## config.mk

```make
export PLATFORM = ihp-sg13g2
export DESIGN_NAME = uart_boot_loader_flat
export DESIGN_NICKNAME = d
export VERILOG_FILES = /design/src/rtl/uart_boot_loader_if.sv /design/src/rtl/uart_boot_loader.sv /design/src/flat_wrapper.sv
export SDC_FILE = /design/constraint.sdc
export NUM_CORES = 1
export LEC_CHECK = 0
export BUFFER_PORTS_ARGS = -buffer_cell sg13g2_buf_2
export CORE_ASPECT_RATIO = 0.6
export CORE_MARGIN = 20
export CORE_UTILIZATION = 58
export CTS_BUF_LIST = sg13g2_buf_16
export CTS_CLUSTER_DIAMETER = 30
export CTS_CLUSTER_SIZE = 8
export DETAILED_ROUTE_END_ITERATION = 8
export PLACE_DENSITY = 0.78
export SLEW_MARGIN = 20
export SYNTH_ARGS = -nofsm -noshare
export SYNTH_HDL_FRONTEND = slang
export SYNTH_SLANG_ARGS = --single-unit
```

## constraint.sdc

```tcl
create_clock -name clk -period 3.1 [get_ports clk]
set_clock_uncertainty 0.1 [all_clocks]
set_input_delay 0.62 -clock clk [delete_from_list [all_inputs] [get_ports clk]]
set_output_delay 0.62 -clock clk [all_outputs]
set_load 0.01 [all_outputs]
```

## src/rtl/uart_boot_loader_if.sv

```systemverilog
// Purpose : BSRAM write port and load status of the UART boot loader.
// Latency : n/a (signal bundle only).
// Backpressure: none; the memory must accept one write per mem_wre pulse.
//
// Signals:
//   boot_mode  - 1 while loading (CPU hold / BSRAM address mux select)
//   mem_ce     - BSRAM chip enable
//   mem_wre    - BSRAM write enable, one-cycle pulse per word
//   mem_addr   - BSRAM write address
//   mem_din    - BSRAM write data
//   boot_error - sticky load-failure flag
//   word_count - words written in the current load
interface uart_boot_loader_if;
    logic        boot_mode;
    logic        mem_ce;
    logic        mem_wre;
    logic [10:0] mem_addr;
    logic [15:0] mem_din;
    logic        boot_error;
    logic [10:0] word_count;

    modport master (
        output boot_mode, mem_ce, mem_wre, mem_addr, mem_din, boot_error, word_count
    );

    modport slave (
        input boot_mode, mem_ce, mem_wre, mem_addr, mem_din, boot_error, word_count
    );
endinterface

```

## src/rtl/uart_boot_loader.sv

```systemverilog
// Purpose : receive a framed image over 8N1 UART and write it into BSRAM as 16-bit words.
// Latency : a word is written one cycle after its low byte's stop bit is sampled (plus 2-flop sync).
// Backpressure: none; the serial line cannot be stalled, so BSRAM must take every write pulse.
//
// Ports:
//   clk, rst_n - system clock, asynchronous active-low reset
//   uart_rx    - asynchronous serial input, idle high
//   bus        - memory write port and status (uart_boot_loader_if.master)
//
// Frame: 0xA5, LEN_HI, LEN_LO, LEN x {HI, LO}, CHK (8-bit sum of data bytes).
module uart_boot_loader #(
    parameter int CLKS_PER_BIT = 234,
    parameter int MAX_WORDS    = 2048
) (
    input  logic                   clk,
    input  logic                   rst_n,
    input  logic                   uart_rx,
    uart_boot_loader_if.master     bus
);

    localparam int CNT_W = $clog2(CLKS_PER_BIT + 1);
    localparam int HALF  = CLKS_PER_BIT / 2;
    localparam logic [CNT_W-1:0] BIT_LAST  = CNT_W'(CLKS_PER_BIT - 1);
    localparam logic [CNT_W-1:0] HALF_LAST = CNT_W'(HALF - 1);
    localparam logic [15:0]      MAX_LEN   = 16'(MAX_WORDS);

    // ------------------------------------------------------------------
    // Input synchroniser and edge detect
    // ------------------------------------------------------------------
    logic rx_meta_q, rx_sync_q, rx_prev_q;

    always_ff @(posedge clk or negedge rst_n) begin
        if (!rst_n) begin
            rx_meta_q <= 1'b1;
            rx_sync_q <= 1'b1;
            rx_prev_q <= 1'b1;
        end else begin
            rx_meta_q <= uart_rx;
            rx_sync_q <= rx_meta_q;
            rx_prev_q <= rx_sync_q;
        end
    end

    // ------------------------------------------------------------------
    // UART receiver
    // ------------------------------------------------------------------
    typedef enum logic [1:0] {RX_IDLE, RX_START, RX_DATA, RX_STOP} rx_state_t;

    rx_state_t        rx_state_q, rx_state_d;
    logic [CNT_W-1:0] cnt_q, cnt_d;
    logic [2:0]       bit_idx_q, bit_idx_d;
    logic [7:0]       shift_q, shift_d;
    logic             byte_vld_q, byte_vld_d;
    logic [7:0]       byte_dat_q, byte_dat_d;
    logic             frame_err_q, frame_err_d;

    always_comb begin
        rx_state_d  = rx_state_q;
        cnt_d       = cnt_q;
        bit_idx_d   = bit_idx_q;
        shift_d     = shift_q;
        byte_vld_d  = 1'b0;
        byte_dat_d  = byte_dat_q;
        frame_err_d = 1'b0;
        case (rx_state_q)
            RX_IDLE: begin
                // Edge (not level) so a line held low after a bad stop bit
                // does not retrigger a byte every cycle.
                if (rx_prev_q && !rx_sync_q) begin
                    rx_state_d = RX_START;
                    cnt_d      = '0;
                end
            end
            RX_START: begin
                if (cnt_q == HALF_LAST) begin
                    cnt_d = '0;
                    if (rx_sync_q) begin
                        rx_state_d = RX_IDLE;      // glitch, not a start bit
                    end else begin
                        rx_state_d = RX_DATA;
                        bit_idx_d  = '0;
                    end
                end else begin
                    cnt_d = cnt_q + CNT_W'(1);
                end
            end
            RX_DATA: begin
                if (cnt_q == BIT_LAST) begin
                    cnt_d   = '0;
                    shift_d = {rx_sync_q, shift_q[7:1]};   // LSB first
                    if (bit_idx_q == 3'd7) begin
                        rx_state_d = RX_STOP;
                    end else begin
                        bit_idx_d = bit_idx_q + 3'd1;
                    end
                end else begin
                    cnt_d = cnt_q + CNT_W'(1);
                end
            end
            RX_STOP: begin
                if (cnt_q == BIT_LAST) begin
                    cnt_d      = '0;
                    rx_state_d = RX_IDLE;
                    if (rx_sync_q) begin
                        byte_vld_d = 1'b1;
                        byte_dat_d = shift_q;
                    end else begin
                        frame_err_d = 1'b1;
                    end
                end else begin
                    cnt_d = cnt_q + CNT_W'(1);
                end
            end
            default: rx_state_d = RX_IDLE;
        endcase
    end

    always_ff @(posedge clk or negedge rst_n) begin
        if (!rst_n) begin
            rx_state_q  <= RX_IDLE;
            cnt_q       <= '0;
            bit_idx_q   <= '0;
            shift_q     <= '0;
            byte_vld_q  <= 1'b0;
            byte_dat_q  <= '0;
            frame_err_q <= 1'b0;
        end else begin
            rx_state_q  <= rx_state_d;
            cnt_q       <= cnt_d;
            bit_idx_q   <= bit_idx_d;
            shift_q     <= shift_d;
            byte_vld_q  <= byte_vld_d;
            byte_dat_q  <= byte_dat_d;
            frame_err_q <= frame_err_d;
        end
    end

    // ------------------------------------------------------------------
    // Frame parser / loader FSM
    // ------------------------------------------------------------------
    typedef enum logic [2:0] {
        WAIT_HDR, LEN_H, LEN_L, DATA_H, DATA_L, CHECK, DONE, ERROR
    } ld_state_t;

    ld_state_t   ld_state_q, ld_state_d;
    logic [7:0]  len_hi_q, len_hi_d;
    logic [15:0] len_q, len_d;
    logic [7:0]  data_hi_q, data_hi_d;
    logic [7:0]  csum_q, csum_d;
    logic        boot_mode_q, boot_mode_d;
    logic        boot_error_q, boot_error_d;
    logic        mem_wre_q, mem_wre_d;
    logic [10:0] mem_addr_q, mem_addr_d;
    logic [15:0] mem_din_q, mem_din_d;
    logic [10:0] word_count_q, word_count_d;
    logic [15:0] len_cand;

    always_comb begin
        ld_state_d   = ld_state_q;
        len_hi_d     = len_hi_q;
        len_d        = len_q;
        data_hi_d    = data_hi_q;
        csum_d       = csum_q;
        boot_mode_d  = boot_mode_q;
        boot_error_d = boot_error_q;
        mem_wre_d    = 1'b0;
        mem_addr_d   = mem_addr_q;
        mem_din_d    = mem_din_q;
        // Count advances the cycle after the write pulse, so mem_addr
        // always shows the pre-increment value alongside mem_wre.
        word_count_d = mem_wre_q ? word_count_q + 11'd1 : word_count_q;
        len_cand     = {len_hi_q, byte_dat_q};

        if (frame_err_q && ld_state_q != WAIT_HDR && ld_state_q != DONE) begin
            ld_state_d   = ERROR;
            boot_error_d = 1'b1;
        end else if (byte_vld_q) begin
            case (ld_state_q)
                WAIT_HDR: begin
                    if (byte_dat_q == 8'hA5) ld_state_d = LEN_H;
                end
                LEN_H: begin
                    len_hi_d   = byte_dat_q;
                    ld_state_d = LEN_L;
                end
                LEN_L: begin
                    if (len_cand == 16'd0 || len_cand > MAX_LEN) begin
                        ld_state_d   = ERROR;
                        boot_error_d = 1'b1;
                    end else begin
                        len_d        = len_cand;
                        word_count_d = '0;
                        csum_d       = '0;
                        ld_state_d   = DATA_H;
                    end
                end
                DATA_H: begin
                    data_hi_d  = byte_dat_q;
                    csum_d     = csum_q + byte_dat_q;
                    ld_state_d = DATA_L;
                end
                DATA_L: begin
                    mem_din_d  = {data_hi_q, byte_dat_q};
                    mem_addr_d = word_count_q;
                    mem_wre_d  = 1'b1;
                    csum_d     = csum_q + byte_dat_q;
                    if ({5'd0, word_count_q} == len_q - 16'd1) begin
                        ld_state_d = CHECK;
                    end else begin
                        ld_state_d = DATA_H;
                    end
                end
                CHECK: begin
                    if (byte_dat_q == csum_q) begin
                        ld_state_d   = DONE;
                        boot_mode_d  = 1'b0;
                        boot_error_d = 1'b0;
                    end else begin
                        ld_state_d   = ERROR;
                        boot_error_d = 1'b1;
                    end
                end
                DONE: begin
                    // Terminal until reset: the CPU now owns the BSRAM.
                end
                ERROR: begin
                    if (byte_dat_q == 8'hA5) ld_state_d = LEN_H;
                end
                default: ld_state_d = WAIT_HDR;
            endcase
        end
    end

    always_ff @(posedge clk or negedge rst_n) begin
        if (!rst_n) begin
            ld_state_q   <= WAIT_HDR;
            len_hi_q     <= '0;
            len_q        <= '0;
            data_hi_q    <= '0;
            csum_q       <= '0;
            boot_mode_q  <= 1'b1;
            boot_error_q <= 1'b0;
            mem_wre_q    <= 1'b0;
            mem_addr_q   <= '0;
            mem_din_q    <= '0;
            word_count_q <= '0;
        end else begin
            ld_state_q   <= ld_state_d;
            len_hi_q     <= len_hi_d;
            len_q        <= len_d;
            data_hi_q    <= data_hi_d;
            csum_q       <= csum_d;
            boot_mode_q  <= boot_mode_d;
            boot_error_q <= boot_error_d;
            mem_wre_q    <= mem_wre_d;
            mem_addr_q   <= mem_addr_d;
            mem_din_q    <= mem_din_d;
            word_count_q <= word_count_d;
        end
    end

    assign bus.boot_mode  = boot_mode_q;
    assign bus.mem_ce     = 1'b1;
    assign bus.mem_wre    = mem_wre_q;
    assign bus.mem_addr   = mem_addr_q;
    assign bus.mem_din    = mem_din_q;
    assign bus.boot_error = boot_error_q;
    assign bus.word_count = word_count_q;

endmodule

```

## src/flat_wrapper.sv

```systemverilog
// flat-port wrapper written by rule: the top's interface ports become plain ports
module uart_boot_loader_flat 
#(
    parameter int CLKS_PER_BIT = 234,
    parameter int MAX_WORDS    = 2048
)
  (clk, rst_n, uart_rx, bus_boot_mode, bus_mem_ce, bus_mem_wre, bus_mem_addr, bus_mem_din, bus_boot_error, bus_word_count);
  uart_boot_loader_if bus_i ();
  input  logic clk;
  input  logic rst_n;
  input  logic uart_rx;
  output wire logic [$bits(bus_i.boot_mode)-1:0] bus_boot_mode;
  output wire logic [$bits(bus_i.mem_ce)-1:0] bus_mem_ce;
  output wire logic [$bits(bus_i.mem_wre)-1:0] bus_mem_wre;
  output wire logic [$bits(bus_i.mem_addr)-1:0] bus_mem_addr;
  output wire logic [$bits(bus_i.mem_din)-1:0] bus_mem_din;
  output wire logic [$bits(bus_i.boot_error)-1:0] bus_boot_error;
  output wire logic [$bits(bus_i.word_count)-1:0] bus_word_count;
  assign bus_boot_mode = bus_i.boot_mode;
  assign bus_mem_ce = bus_i.mem_ce;
  assign bus_mem_wre = bus_i.mem_wre;
  assign bus_mem_addr = bus_i.mem_addr;
  assign bus_mem_din = bus_i.mem_din;
  assign bus_boot_error = bus_i.boot_error;
  assign bus_word_count = bus_i.word_count;
  uart_boot_loader #(.CLKS_PER_BIT(CLKS_PER_BIT), .MAX_WORDS(MAX_WORDS)) u_core (.clk(clk), .rst_n(rst_n), .uart_rx(uart_rx), .bus(bus_i));
endmodule
```

Yosys cells after proc, flatten, opt, wreduce, memory -nomap -nowiden
Cells that the tools add are included.
{"block": "op_classes", "shifts": 0, "add_sub_neg": 5, "mul": 0, "magnitude_cmp": 1, "n_eq_ne": 26, "mux": 44, "div": 0, "reduce_logical": 29, "bitwise": 2}
{"cell": "2-to-1 mux 11 bit", "n": 5}
{"cell": "2-to-1 mux 8 bit", "n": 4}
{"cell": "2-to-1 mux 3 bit", "n": 9}
{"cell": "one-hot mux 8 bit (3 select lines)", "n": 1}
{"cell": "one-hot mux 3 bit (6 select lines)", "n": 1}
{"cell": "AND reduction 3 bit", "n": 6}
{"cell": "== test 11 x 16 -> 1 bit", "n": 1}
{"cell": "== test 8 bit (second input constant)", "n": 2}
{"cell": "> comparator 16 x 12 -> 1 bit (second input constant)", "n": 1}
{"cell": "zero test 16 bit", "n": 1}
{"cell": "one-hot mux 8 bit (2 select lines)", "n": 1}
{"cell": "subtractor 16 x 1 -> 16 bit (second input constant)", "n": 1}
{"cell": "2-to-1 mux 1 bit", "n": 14}
{"cell": "== test 3 bit (second input constant)", "n": 4}
{"cell": "2-to-1 mux 2 bit", "n": 6}
{"cell": "AND reduction 4 bit", "n": 3}
{"cell": "adder 11 x 1 -> 11 bit (second input constant)", "n": 1}
{"cell": "inequality test 2 x 1 -> 1 bit (second input constant)", "n": 5}
{"cell": "AND reduction 5 bit", "n": 2}
{"cell": "adder 8 x 1 -> 8 bit (second input constant)", "n": 1}
{"cell": "adder 8 bit", "n": 1}
{"cell": "== test 8 x 7 -> 1 bit (second input constant)", "n": 1}
{"cell": "== test 8 bit", "n": 1}
{"cell": "one-hot mux 2 bit (4 select lines)", "n": 1}
{"cell": "other kinds (21)", "n": 34}
{"block": "word_totals", "latch_bits": 0, "ff_bits": 118, "memories": 0, "rom_bits": 0, "elab_cells": 128, "ramBits": 0, "output_inout_bits": 42}

Depth between registers and ports, before layout
Gate-level depths: netlist of the first run.
{"block": "depth", "ltp_word": 6, "mapped_depth": 10, "mapped_depth_nobuf": 7}

Worst setup path after synthesis of the first run
Ideal clock, no wire load.
{"block": "synth_timing", "kind": "reg2reg", "startpoint": "register u_core.byte_dat_q[3]", "endpoint": "register u_core.len_q[4]", "required_ns": 2.877, "synth_period_minus_slack_ns": 1.577, "stages_incl_launch_ff": 10, "arrival_time_ns": 1.355, "path_buffers": 3, "setup_slack_ns": 1.523, "setup_time_ns": 0.123, "path_cell_list": "dfrbpq_1 > buf_8 > or4_1 > nor4_2 > xnor2_1 > and2_1 > and4_1 > buf_8 > buf_16 > mux2_1"}
{"block": "synth_between", "elab_chain_len": 4, "word_cells_on_any_way": 5}
{"element": "from (decl)", "line": "uart_boot_loader.sv:54", "text": "logic [7:0] byte_dat_q, byte_dat_d;"}
{"element": "from (signal assigned)", "line": "uart_boot_loader.sv:133", "text": "byte_dat_q <= byte_dat_d;"}
{"element": "> comparator 16 x 12 -> 1 bit / zero test 16 bit (equally long branches)", "line": "uart_boot_loader.sv:187", "text": "if (len_cand == 16'd0 || len_cand > MAX_LEN) begin"}
{"element": "logical OR 1 bit *", "line": "uart_boot_loader.sv:187"}
{"element": "NOT 1 bit (no line) *"}
{"element": "AND reduction 4 bit (no line) *"}
{"element": "to (signal assigned)", "line": "uart_boot_loader.sv:250", "text": "len_q <= len_d;"}
{"element": "to (decl)", "line": "uart_boot_loader.sv:147", "text": "logic [15:0] len_q, len_d;"}
Every way passes the cells marked *; elsewhere a longest branch is shown, timed or not.
A chain may end at the register's enable or synchronous reset.

Final worst setup path of the first run
{"block": "layout_timing", "startpoint": "register u_core.byte_dat_q[3]", "endpoint": "register u_core.len_q[0]"}
Same word-level chain as after synthesis.

==> impl_metrics.env, run 1 <==
export IMPL_p_clk_frac=0.570
export IMPL_setup_viol_count_final=0
export IMPL_finalCritPeriodShare=0.626
export IMPL_crit_fanout=8
export IMPL_setup_tns_ns=0
export IMPL_synth_xor_area_frac=0.0497
export IMPL_numCtsBuffers=49
export IMPL_dp_hpwl_um=13600
export IMPL_start_util=0.618
export IMPL_startpoint="u_core.byte_dat_q[3]"
export IMPL_p_per_area_nw_per_um2=407
export IMPL_diodes=0
export IMPL_p_int_mw=4.47
export IMPL_violations="fanout limit"
export IMPL_synth_comb_area_leader="simple AND/OR/NAND/NOR gates"
export IMPL_place_congestion=0.504
export IMPL_drv_fanout=1
export IMPL_wire_per_inst_um=30.8
export IMPL_slew_violations=0
export IMPL_rows=26
export IMPL_core_area_um2=17000
export IMPL_pwr_share_seq=0.403
export IMPL_clk_pin_slew_worst_paths_ns=0.02
export IMPL_worstMarginPinSlew_ns=0.891
export IMPL_synth_most_common_cell="dfrbpq_1"
export IMPL_r2r_slack_ns=1.16
export IMPL_grt_pass1_vias=4698
export IMPL_cp_slowest_cell="and4_1"
export IMPL_synth_common_cells="dfrbpq_1 (118), mux2_1 (69), nor2_1 (47)"
export IMPL_fmax_mhz=516
export IMPL_synth_warnings=1
export IMPL_hold_path_end="u_core.rx_sync_q"
export IMPL_drt_pass1_iter_count=4
export IMPL_cp_num_buf_inv=1
export IMPL_synth_mux_area_frac=0.119
export IMPL_ys_flop_type="dfrbpq_1"
export IMPL_hold_path_class="reg2reg"
export IMPL_hold_viol=0
export IMPL_p_leak_nw=378
export IMPL_synthCells=548
export IMPL_p_switching_mw=0.860
export IMPL_port_buffer_count=43
export IMPL_fin_util=0.769
export IMPL_syn_nets=551
export IMPL_grt_pass1_wl_um=31600
export IMPL_drc=0
export IMPL_cp_slowest_stage_delay_ns=0.30
export IMPL_status="finished with violations"
export IMPL_cp_arrival_ns=2.00
export IMPL_regToRegEndpoint="u_core.len_q[0]"
export IMPL_cts_resized=0
export IMPL_stdcell_area_um2=13100
export IMPL_fp_dieW_um=214
export IMPL_synth_simple_area_share=0.161
export IMPL_syn_to_final_growth_pct=24.5
export IMPL_die_h_um=144
export IMPL_avgSynthCellArea_um2=19.2
export IMPL_layout_min_cycle_time_ns=1.94
export IMPL_layout_nets=648
export IMPL_synth_cell_types=32
export IMPL_reg2regPathDepth=7
export IMPL_drive_gt1_frac=0.147
export IMPL_peakVddDrop_uv=5040
export IMPL_ys_seq_area_frac=0.549
export IMPL_tap_cells=0
export IMPL_pwr_share_comb=0.027
export IMPL_hold_depth=0
export IMPL_postCtsSetupBuffers=0
export IMPL_vias_per_cell=6.79
export IMPL_worstSkewPairLatency_ns=0.28
export IMPL_grtUsageTotal=0.0884
export IMPL_vias=4432
export IMPL_reg2reg_from="u_core.byte_dat_q[3]"
export IMPL_wirelength_um=20100
export IMPL_endpoint_kind="register"
export IMPL_worstHoldStart="u_core.rx_meta_q"
export IMPL_antenna_found_initial=0
export IMPL_ys_seq_elements=118
export IMPL_whs_ns=0.0904
export IMPL_path_class="reg2reg"
export IMPL_place_ws_ns=1.20
export IMPL_grt_start_max_net_pins=17
export IMPL_dpl_cell_area_um2=10800
export IMPL_netlist_area_leader_share=0.549
export IMPL_worst_slack_ns=1.16
export IMPL_startpoint_type="register"
export IMPL_slew_headroom=0.644
export IMPL_cpLargestDelayFamily="simple AND/OR/NAND/NOR gates"
export IMPL_synth_area_leaders="dfrbpq_1 (55%), mux2_1 (12%), nor2_1 (3.2%)"
export IMPL_cap_violations=0
export IMPL_overflow=0
export IMPL_syn_area_um2=10500
export IMPL_required_ns=3.16
export IMPL_drtIter0Drc=216
export IMPL_drtAntennaViolNets=0
export IMPL_cts_buffer_depth=3
export IMPL_root_buffer="buf_16"
export IMPL_synth_compound_area_frac=0.0714
export IMPL_rsz0062_at_grt="false"
export IMPL_cts_tree="built"
export IMPL_boundaryPins=45
export IMPL_dieArea_um2=30900
export IMPL_swShare=0.161
export IMPL_cts_hold_buffers_added=0
export IMPL_h_tree_depth=5
export IMPL_numClockSinks=118
export IMPL_synth_top_area_cell="dfrbpq_1"
export IMPL_crit_chain="or4_1 -> nor4_2 -> xnor2_1 -> and2_1 -> and4_1 -> buf_1 -> mux2_1"
==> flip-flops by register name (all words and copies together), names as in the netlist, 8 cells and up <==
register and count:
u_core.csum_q 8, u_core.shift_q 8, u_core.data_hi_q 8, u_core.bus.word_count 11
u_core.bus.mem_din 16, u_core.cnt_q 8, u_core.len_q 16, u_core.byte_dat_q 8
u_core.bus.mem_addr 11, u_core.len_hi_q 8
==> area by class of cell <==
type	count	area (um2)
multi-input combinational	369	4220
tie	1	7.26
inverter	23	125
sequential	118	5780
clock inverter	10	54.4
clock buffer	49	2220
fill	592	3940
timing repair buffer	83	684
==> metrics by stage <==
step	power, mW	std cells
detailed placement	2.30	594
global route	5.43	653
CTS	5.33	653
global placement	2.29	594
finish	5.33	653
floorplan	2.25	548
==> worst max-delay path by stage <==
stage	to	slack, ns	cells after the start
2_1_floorplan	u_core.len_q[4]	1.52	9
3_3_place_gp	u_core.len_q[0]	1.26	7
3_5_place_dp	u_core.len_q[10]	1.20	7
4_1_cts	u_core.len_q[11]	1.19	7
5_1_grt	u_core.byte_dat_q[7]	1.08	7
6_report	u_core.len_q[0]	1.16	7
==> cell usage in the layout, fill, tap and decap left out <==
cell / count
a221oi_1: 4
or2_1: 9
nand2_1: 35
buf_1: 38
xnor2_1: 21
buf_2: 45
nor2_1: 47
nor2b_1: 9
nand3b_1: 6
xor2_1: 15
nand4_1: 11
nand2b_1: 7
and3_1: 1
or3_1: 1
or4_1: 2
inv_1: 33
dfrbpq_1: 118
a21oi_1: 24
nor4_2: 2
nand3_1: 15
and4_1: 1
nor3_1: 17
a21o_1: 12
and2_1: 11
buf_16: 49
mux2_1: 69
tiehi: 1
a22oi_1: 8
nor4_1: 16
o21ai_1: 26
==> metal layers <==
| metal | global-route usage | wire length (um) | vias to the layer above | part of all wire |
|---|---|---|---|---|
| Metal5 | 0 | 28 | - | 0.0014 |
| Metal4 | 0.00141 | 736 | 3 | 0.037 |
| Metal3 | 0.155 | 9520 | 144 | 0.47 |
| Metal2 | 0.202 | 9840 | 2095 | 0.49 |
| Metal1 | - | - | 2190 | - |
==> cells by family (layout without fill, tap and decap cells) <==
group                  after synthesis  after routing
AO/OA/AOI/OAI                       74             74
XOR/XNOR                            36             36
buffers and inverters               60            165
flip-flops                         118            118
multiplexers                        69             69
other                                1              1
AND/OR/NAND/NOR                    190            190
==> power by group through the flow <==
stage	Combinational (mW)	Clock [mW]	Sequential [mW]
after CTS	0.143	3.04	2.15
after detailed placement	0.139	0	2.16
after global placement	0.134	0	2.16
after floorplan	0.103	0	2.15
final	0.143	3.04	2.15
after global routing	0.162	3.12	2.15
Note: power is estimated with default switching activity, not from simulation.
==> inputs of run 2 (changes only) <==
--- a/config.mk
+++ b/config.mk
@@ -8,12 +8,12 @@
 export BUFFER_PORTS_ARGS = -buffer_cell sg13g2_buf_2
 export CORE_ASPECT_RATIO = 0.6
 export CORE_MARGIN = 20
-export CORE_UTILIZATION = 58
+export CORE_UTILIZATION = 54
 export CTS_BUF_LIST = sg13g2_buf_16
 export CTS_CLUSTER_DIAMETER = 30
 export CTS_CLUSTER_SIZE = 8
 export DETAILED_ROUTE_END_ITERATION = 8
-export PLACE_DENSITY = 0.78
+export PLACE_DENSITY = 0.76
 export SLEW_MARGIN = 20
 export SYNTH_ARGS = -nofsm -noshare
 export SYNTH_HDL_FRONTEND = slang
==> constraint.sdc (replaced) <==
create_clock -name clk -period 1.6 [get_ports clk]
set_clock_uncertainty 0.1 [all_clocks]
set_input_delay 0.32 -clock clk [delete_from_list [all_inputs] [get_ports clk]]
set_output_delay 0.32 -clock clk [all_outputs]
set_load 0.01 [all_outputs]
==> run 2 against run 1 <==
Critical endpoint is now u_core.len_q[6]. Via count increased by 4.6%. The flow still finishes with violations (fanout limit). Die area increased by 5.7%. First-iteration DRC count increased by 1.9%. Sequential share of layout area shrank 1.4 points.
==> impl_metrics.env, run 2 (synthesized netlist as in run 1, its figures left out) <==
export IMPL_syn_to_final_growth_pct=28.7
export IMPL_die_h_um=148
export IMPL_grt_busiest_layer="Metal2"
export IMPL_grt_start_max_net_pins=17
export IMPL_grt_pass1_vias=4761
export IMPL_fp_dieW_um=220
export IMPL_crit_fanout=8
export IMPL_hold_path_class="in2reg"
export IMPL_status="finished with violations"
export IMPL_wirelength_um=21000
export IMPL_cts_tree="built"
export IMPL_finalCritPeriodShare=0.967
export IMPL_worstMarginPinSlew_ns=0.337
export IMPL_dieArea_um2=32600
export IMPL_cp_arrival_ns=1.61
export IMPL_reg2reg_from="u_core.len_hi_q[2]"
export IMPL_pwr_share_seq=0.403
export IMPL_overflow=0
export IMPL_slew_violations=0
export IMPL_grtUsagemetal3=0.148
export IMPL_drt_metal2_wl_um=10400
export IMPL_grt_pass1_wl_um=32600
export IMPL_dpl_cell_area_um2=11200
export IMPL_grtUsageTotal=0.0868
export IMPL_wl_metal3_um=9920
export IMPL_final_cell_mix="dfrbpq_1 (116), mux2_1 (69), buf_1 (67), buf_2 (55), buf_16 (49)"
export IMPL_setup_tns_ns=0
export IMPL_cpLargestDelayFamily="simple AND/OR/NAND/NOR gates"
export IMPL_boundaryPins=45
export IMPL_cp_num_buf_inv=1
export IMPL_instances_no_fill=698
export IMPL_vias_per_cell=6.64
export IMPL_root_buffer="buf_16"
export IMPL_clk_pin_slew_worst_paths_ns=0.02
export IMPL_wire_per_inst_um=30.1
export IMPL_dp_hpwl_um=14600
export IMPL_antenna_found_initial=0
export IMPL_slew_headroom=0.865
export IMPL_place_congestion=0.506
export IMPL_numCtsBuffers=49
export IMPL_pwr_share_comb=0.028
export IMPL_cts_hold_buffers_added=0
export IMPL_drt_pass1_iter_count=4
export IMPL_metal4WireLength_um=672
export IMPL_rsz0062_at_grt="true"
export IMPL_start_util=0.573
export IMPL_port_buffer_count=43
export IMPL_stdcell_area_um2=13500
export IMPL_cp_slowest_cell="and4_2"
export IMPL_crit_chain="or4_1 -> nor4_2 -> xnor2_1 -> and2_1 -> and4_2 -> buf_8 -> mux2_1"
export IMPL_drv_fanout=1
export IMPL_numClockSinks=118
export IMPL_layout_nets=693
export IMPL_vias=4638
export IMPL_required_ns=1.66
export IMPL_startpoint_type="register"
export IMPL_fmax_mhz=647
export IMPL_layout_min_cycle_time_ns=1.55
export IMPL_whs_ns=0.0478
export IMPL_p_per_area_nw_per_um2=763
export IMPL_drive_gt1_frac=0.170
export IMPL_hold_viol=0
export IMPL_grt_util_metal2=0.206
export IMPL_final_common_cell="dfrbpq_1"
export IMPL_rows=27
export IMPL_core_area_um2=18400
export IMPL_diodes=0
export IMPL_setup_viol_count_final=0
export IMPL_total_power_mw=10.3
export IMPL_path_class="reg2reg"
export IMPL_cap_violations=0
export IMPL_p_switching_mw=1.68
export IMPL_placed_cells=633
export IMPL_p_leak_nw=437
export IMPL_swShare=0.163
export IMPL_peakVddDrop_uv=6480
export IMPL_endpoint_kind="register"
export IMPL_drc=0
export IMPL_worstHoldStart="uart_rx"
export IMPL_cts_buffer_depth=3
export IMPL_p_int_mw=8.66
export IMPL_p_clk_frac=0.569
export IMPL_tap_cells=0
export IMPL_metal4_usage=0
export IMPL_h_tree_depth=5
export IMPL_cp_slowest_stage_delay_ns=0.24
export IMPL_drtIter0Drc=220
export IMPL_startpoint="u_core.len_hi_q[2]"
export IMPL_violations="fanout limit"
export IMPL_worstSkewPairLatency_ns=0.29
export IMPL_drtAntennaViolNets=0
[run 2: final timing paths]
check | end | slack [ns] | cells after the start
max in group asynchronous | u_core.shift_q[6] | 0.75 | 3
worst max register to register | u_core.len_q[6] | 0.05 | 7
worst min register to register | u_core.rx_sync_q | 0.09 | 0
min in group asynchronous | u_core.bus.mem_addr[7] | 0.26 | 2
worst min-delay path | u_core.rx_meta_q | 0.05 | 2
worst max-delay path | u_core.len_q[6] | 0.05 | 7
[run 2: per-layer routing]
metal   share of wire  up-vias
Metal1              -     2271
Metal2           0.49     2219
Metal3           0.47      144
Metal4          0.032        4
Metal5         0.0014        -
[run 2: final cells by class]
class,count,area (um2)
flip-flops and latches,118,5780
fillers,692,4820
multi-input cells,369,4250
clock buffers,49,2220
repair buffers,128,1100
inverters,23,125
clock inverters,10,54.4
tie cells,1,7.26
[run 2: worst register-to-register path: stages, from the launching register on]
cell and delay (ns):
dfrbpq_2 0.19, or4_1 0.21, nor4_2 0.15, xnor2_1 0.15, and2_1 0.12, and4_2 0.24, buf_8 0.11, mux2_1 0.16
[run 2: timing repair]
action                     in CTS  in global routing
setup endpoints to repair       7                 34
pin swaps                       0                 10
resized for setup               1                 13
setup buffers                   0                  6
[run 2: power groups by stage]
stage | clock, mW | sequential [mW] | combinational [mW]
floorplan | 0 | 4.16 | 0.199
global placement | 0 | 4.18 | 0.258
detailed placement | 0 | 4.19 | 0.274
CTS | 5.90 | 4.16 | 0.283
global route | 6.05 | 4.17 | 0.318
finish | 5.88 | 4.17 | 0.292
[run 2: metrics by stage]
| stage | setup slack, ns | util |
|---|---|---|
| floorplan | 0.0226 | - |
| global placement | 0.0597 | 0.608 |
| detailed placement | 0.00573 | 0.608 |
| CTS | 0.00383 | 0.732 |
| global route | -0.0368 | 0.737 |
| finish | 0.0535 | 0.737 |
==> inputs of run 3 (changes only) <==
--- a/config.mk
+++ b/config.mk
@@ -5,15 +5,16 @@
 export SDC_FILE = /design/constraint.sdc
 export NUM_CORES = 1
 export LEC_CHECK = 0
+export ABC_AREA = 1
 export BUFFER_PORTS_ARGS = -buffer_cell sg13g2_buf_2
 export CORE_ASPECT_RATIO = 0.6
 export CORE_MARGIN = 20
-export CORE_UTILIZATION = 54
+export CORE_UTILIZATION = 53
 export CTS_BUF_LIST = sg13g2_buf_16
 export CTS_CLUSTER_DIAMETER = 30
 export CTS_CLUSTER_SIZE = 8
 export DETAILED_ROUTE_END_ITERATION = 8
-export PLACE_DENSITY = 0.76
+export PLACE_DENSITY = 0.75
 export SLEW_MARGIN = 20
 export SYNTH_ARGS = -nofsm -noshare
 export SYNTH_HDL_FRONTEND = slang
==> constraint.sdc (replaced) <==
create_clock -name clk -period 1.6 [get_ports clk]
set_clock_uncertainty 0.1 [all_clocks]
set_input_delay 0.32 -clock clk [delete_from_list [all_inputs] [get_ports clk]]
set_output_delay 0.32 -clock clk [all_outputs]
set_load 0.02 [all_outputs]
==> run 3 against run 2 <==
The run ends with fanout limit, setup timing unresolved. Clock-buffer cell count is the same. Flip-flop and latch count is the same. Global-route usage shrank 0.32 points. Worst setup slack lost 0.081 ns. Cell count grew 9.0%. Utilization shrank 0.72 points. Critical path type unchanged. Critical endpoint is now u_core.ld_state_q[2]. Largest cell class unchanged. Largest power group unchanged.
==> impl_metrics.env, run 3 <==
export IMPL_setup_viol_count_final=2
export IMPL_slew_headroom=0.887
export IMPL_p_clk_frac=0.566
export IMPL_cts_hold_buffers_added=0
export IMPL_syn_area_um2=9930
export IMPL_hold_viol=0
export IMPL_regToRegEndpoint="u_core.ld_state_q[2]"
export IMPL_cts_tree="built"
export IMPL_vias_per_cell=6.14
export IMPL_synth_warnings=1
export IMPL_final_common_cell="dfrbpq_1"
export IMPL_wl_metal3_um=8950
export IMPL_antenna_found_initial=0
export IMPL_rows=27
export IMPL_grt_pass1_wl_um=31100
export IMPL_tap_cells=0
export IMPL_hold_path_class="in2reg"
export IMPL_seqCellArea_um2=5790
export IMPL_reg2regPathDepth=13
export IMPL_layout_nets=756
export IMPL_drt_metal2_wl_um=10100
export IMPL_endpoint_kind="register"
export IMPL_avgSynthCellArea_um2=16.4
export IMPL_cap_violations=0
export IMPL_synth_area_leaders="dfrbpq_1 (58%), nand2_1 (8.9%), nor2_1 (5.2%)"
export IMPL_worst_slack_ns=-0.0272
export IMPL_syn_to_final_growth_pct=32.2
export IMPL_drive_gt1_frac=0.192
export IMPL_startpoint_type="register"
export IMPL_grt_start_max_net_pins=17
export IMPL_drc=0
export IMPL_wirelength_um=19700
export IMPL_ys_seq_elements=118
export IMPL_diodes=0
export IMPL_p_leak_nw=430
export IMPL_path_class="reg2reg"
export IMPL_drt_pass1_iter_count=4
export IMPL_clk_pin_slew_worst_paths_ns=0.02
export IMPL_grt_pass1_vias=4753
export IMPL_crit_fanout=4
export IMPL_syn_nets=608
export IMPL_synth_most_common_cell="nand2_1"
export IMPL_stdcell_area_um2=13100
export IMPL_numCtsBuffers=49
export IMPL_drtAntennaViolNets=0
export IMPL_layout_min_cycle_time_ns=1.63
export IMPL_fin_util=0.730
export IMPL_metal4WireLength_um=641
export IMPL_drtIter0Drc=260
export IMPL_dpl_cell_area_um2=10700
export IMPL_swShare=0.165
export IMPL_pwr_share_seq=0.402
export IMPL_h_tree_depth=5
export IMPL_boundaryPins=45
export IMPL_worstSkewPairLatency_ns=0.29
export IMPL_pwr_share_comb=0.032
export IMPL_multi_input_area_um2=3700
export IMPL_cp_arrival_ns=1.70
export IMPL_drv_fanout=1
export IMPL_violations="fanout limit, setup timing"
export IMPL_synth_top_area_cell="dfrbpq_1"
export IMPL_p_int_mw=8.69
export IMPL_total_power_mw=10.4
export IMPL_synthCells=605
export IMPL_start_util=0.552
export IMPL_root_buffer="buf_16"
export IMPL_netlist_area_leader_share=0.582
export IMPL_fmax_mhz=615
export IMPL_p_per_area_nw_per_um2=793
export IMPL_r2r_slack_ns=-0.03
export IMPL_finalCritPeriodShare=1.02
export IMPL_fp_dieW_um=217
export IMPL_nFillCells=725
export IMPL_grtUsageTotal=0.0836
export IMPL_port_buffer_count=43
export IMPL_rsz0062_at_grt="true"
export IMPL_peakVddDrop_uv=12800
export IMPL_core_area_um2=18000
export IMPL_dp_hpwl_um=13600
export IMPL_overflow=0
export IMPL_synth_cell_types=29
export IMPL_setup_tns_ns=-0.0530
export IMPL_place_congestion=0.504
export IMPL_p_switching_mw=1.72
export IMPL_dieArea_um2=31600
export IMPL_synth_common_cells="nand2_1 (122), dfrbpq_1 (118), nor2_1 (71)"
export IMPL_wire_per_inst_um=25.9
export IMPL_ys_flop_type="dfrbpq_1"
export IMPL_numClockSinks=118
export IMPL_worstMarginPinSlew_ns=0.283
export IMPL_place_ws_ns=-0.0179
export IMPL_status="finished with violations"
export IMPL_die_h_um=146
export IMPL_slew_violations=0
export IMPL_cp_endpoint="u_core.ld_state_q[2]"
export IMPL_required_ns=1.67
export IMPL_final_cell_mix="dfrbpq_1 (114), nand2_1 (106), inv_1 (76), nor2_1 (69), buf_1 (57)"
export IMPL_ys_seq_area_frac=0.582
export IMPL_reg2reg_from="u_core.len_q[1]"
export IMPL_startpoint="u_core.len_q[1]"
export IMPL_cts_buffer_depth=3
export IMPL_vias=4674
==> run 3: per-layer routing <==
metal | track usage | share of wire | vias up
Metal5 | 0 | 0.0021 | -
Metal4 | 0.00141 | 0.033 | 2
Metal3 | 0.140 | 0.45 | 127
Metal2 | 0.200 | 0.51 | 2188
Metal1 | - | - | 2357
==> run 3: layout make-up <==
cell class	instances	area share
Sequential cell	118	0.441
Tie cell	1	0.000553
Inverter	69	0.0290
Clock inverter	10	0.00415
Clock buffer	49	0.169
Timing Repair Buffer	113	0.0739
Multi-Input combinational cell	401	0.282
==> run 3: worst min path at each step <==
| stage | start | endpoint | slack, ns | cells after the start |
|---|---|---|---|---|
| final | uart_rx | u_core.rx_meta_q | 0.05 | 2 |
| after global routing | uart_rx | u_core.rx_meta_q | 0.05 | 2 |
| after CTS | uart_rx | u_core.rx_meta_q | 0.04 | 2 |
| after detailed placement | u_core.rx_meta_q | u_core.rx_sync_q | 0.09 | 0 |
| after global placement | u_core.rx_meta_q | u_core.rx_sync_q | 0.09 | 0 |
| after floorplan | u_core.rx_meta_q | u_core.rx_sync_q | 0.08 | 0 |
==> run 3: power by group through the flow <==
| stage | registers, mW | clock network (mW) | logic [mW] |
|---|---|---|---|
| after floorplan | 4.20 | 0 | 0.227 |
| after global placement | 4.21 | 0 | 0.319 |
| after detailed placement | 4.21 | 0 | 0.332 |
| after CTS | 4.19 | 5.91 | 0.333 |
| after global routing | 4.20 | 6.06 | 0.377 |
| final | 4.19 | 5.89 | 0.333 |
==> run 3: through the flow <==
stage          cells  hold WS [ns]
2_1_floorplan    605        0.0836
3_3_place_gp     693        0.0911
3_5_place_dp     693        0.0885
4_1_cts          753        0.0360
5_1_grt          761        0.0464
6_report         761        0.0498
==> run 3: what timing repair did <==
item / CTS / global route
gates resized for setup: 1 / 27
setup buffers: 1 / 8
endpoints found under the setup margin: 3 / 46
pin swaps: 1 / 12
==> run 3: logic make-up (layout without fill, tap and decap cells) <==
logic type	Yosys count	count (layout)	share of synthesized area
flip-flops	118	118	0.582
AO/OA/AOI/OAI	95	95	0.0883
XOR/XNOR	18	18	0.0263
other	1	1	0.000731
AND/OR/NAND/NOR	271	271	0.220
multiplexers	17	17	0.0311
buffers and inverters	85	241	0.0517
==> run 3: worst max-delay path, cell delays in order, from the launching register on <==
cell	delay [ns]
dfrbpq_2	0.18
nor2_2	0.11
nand4_1	0.18
nor3_2	0.17
buf_1	0.12
nand4_1	0.12
buf_2	0.12
nand2_2	0.04
nand2_2	0.05
nand2_2	0.04
nand2_2	0.06
nor2b_2	0.07
nand3_1	0.10
a21oi_2	0.07
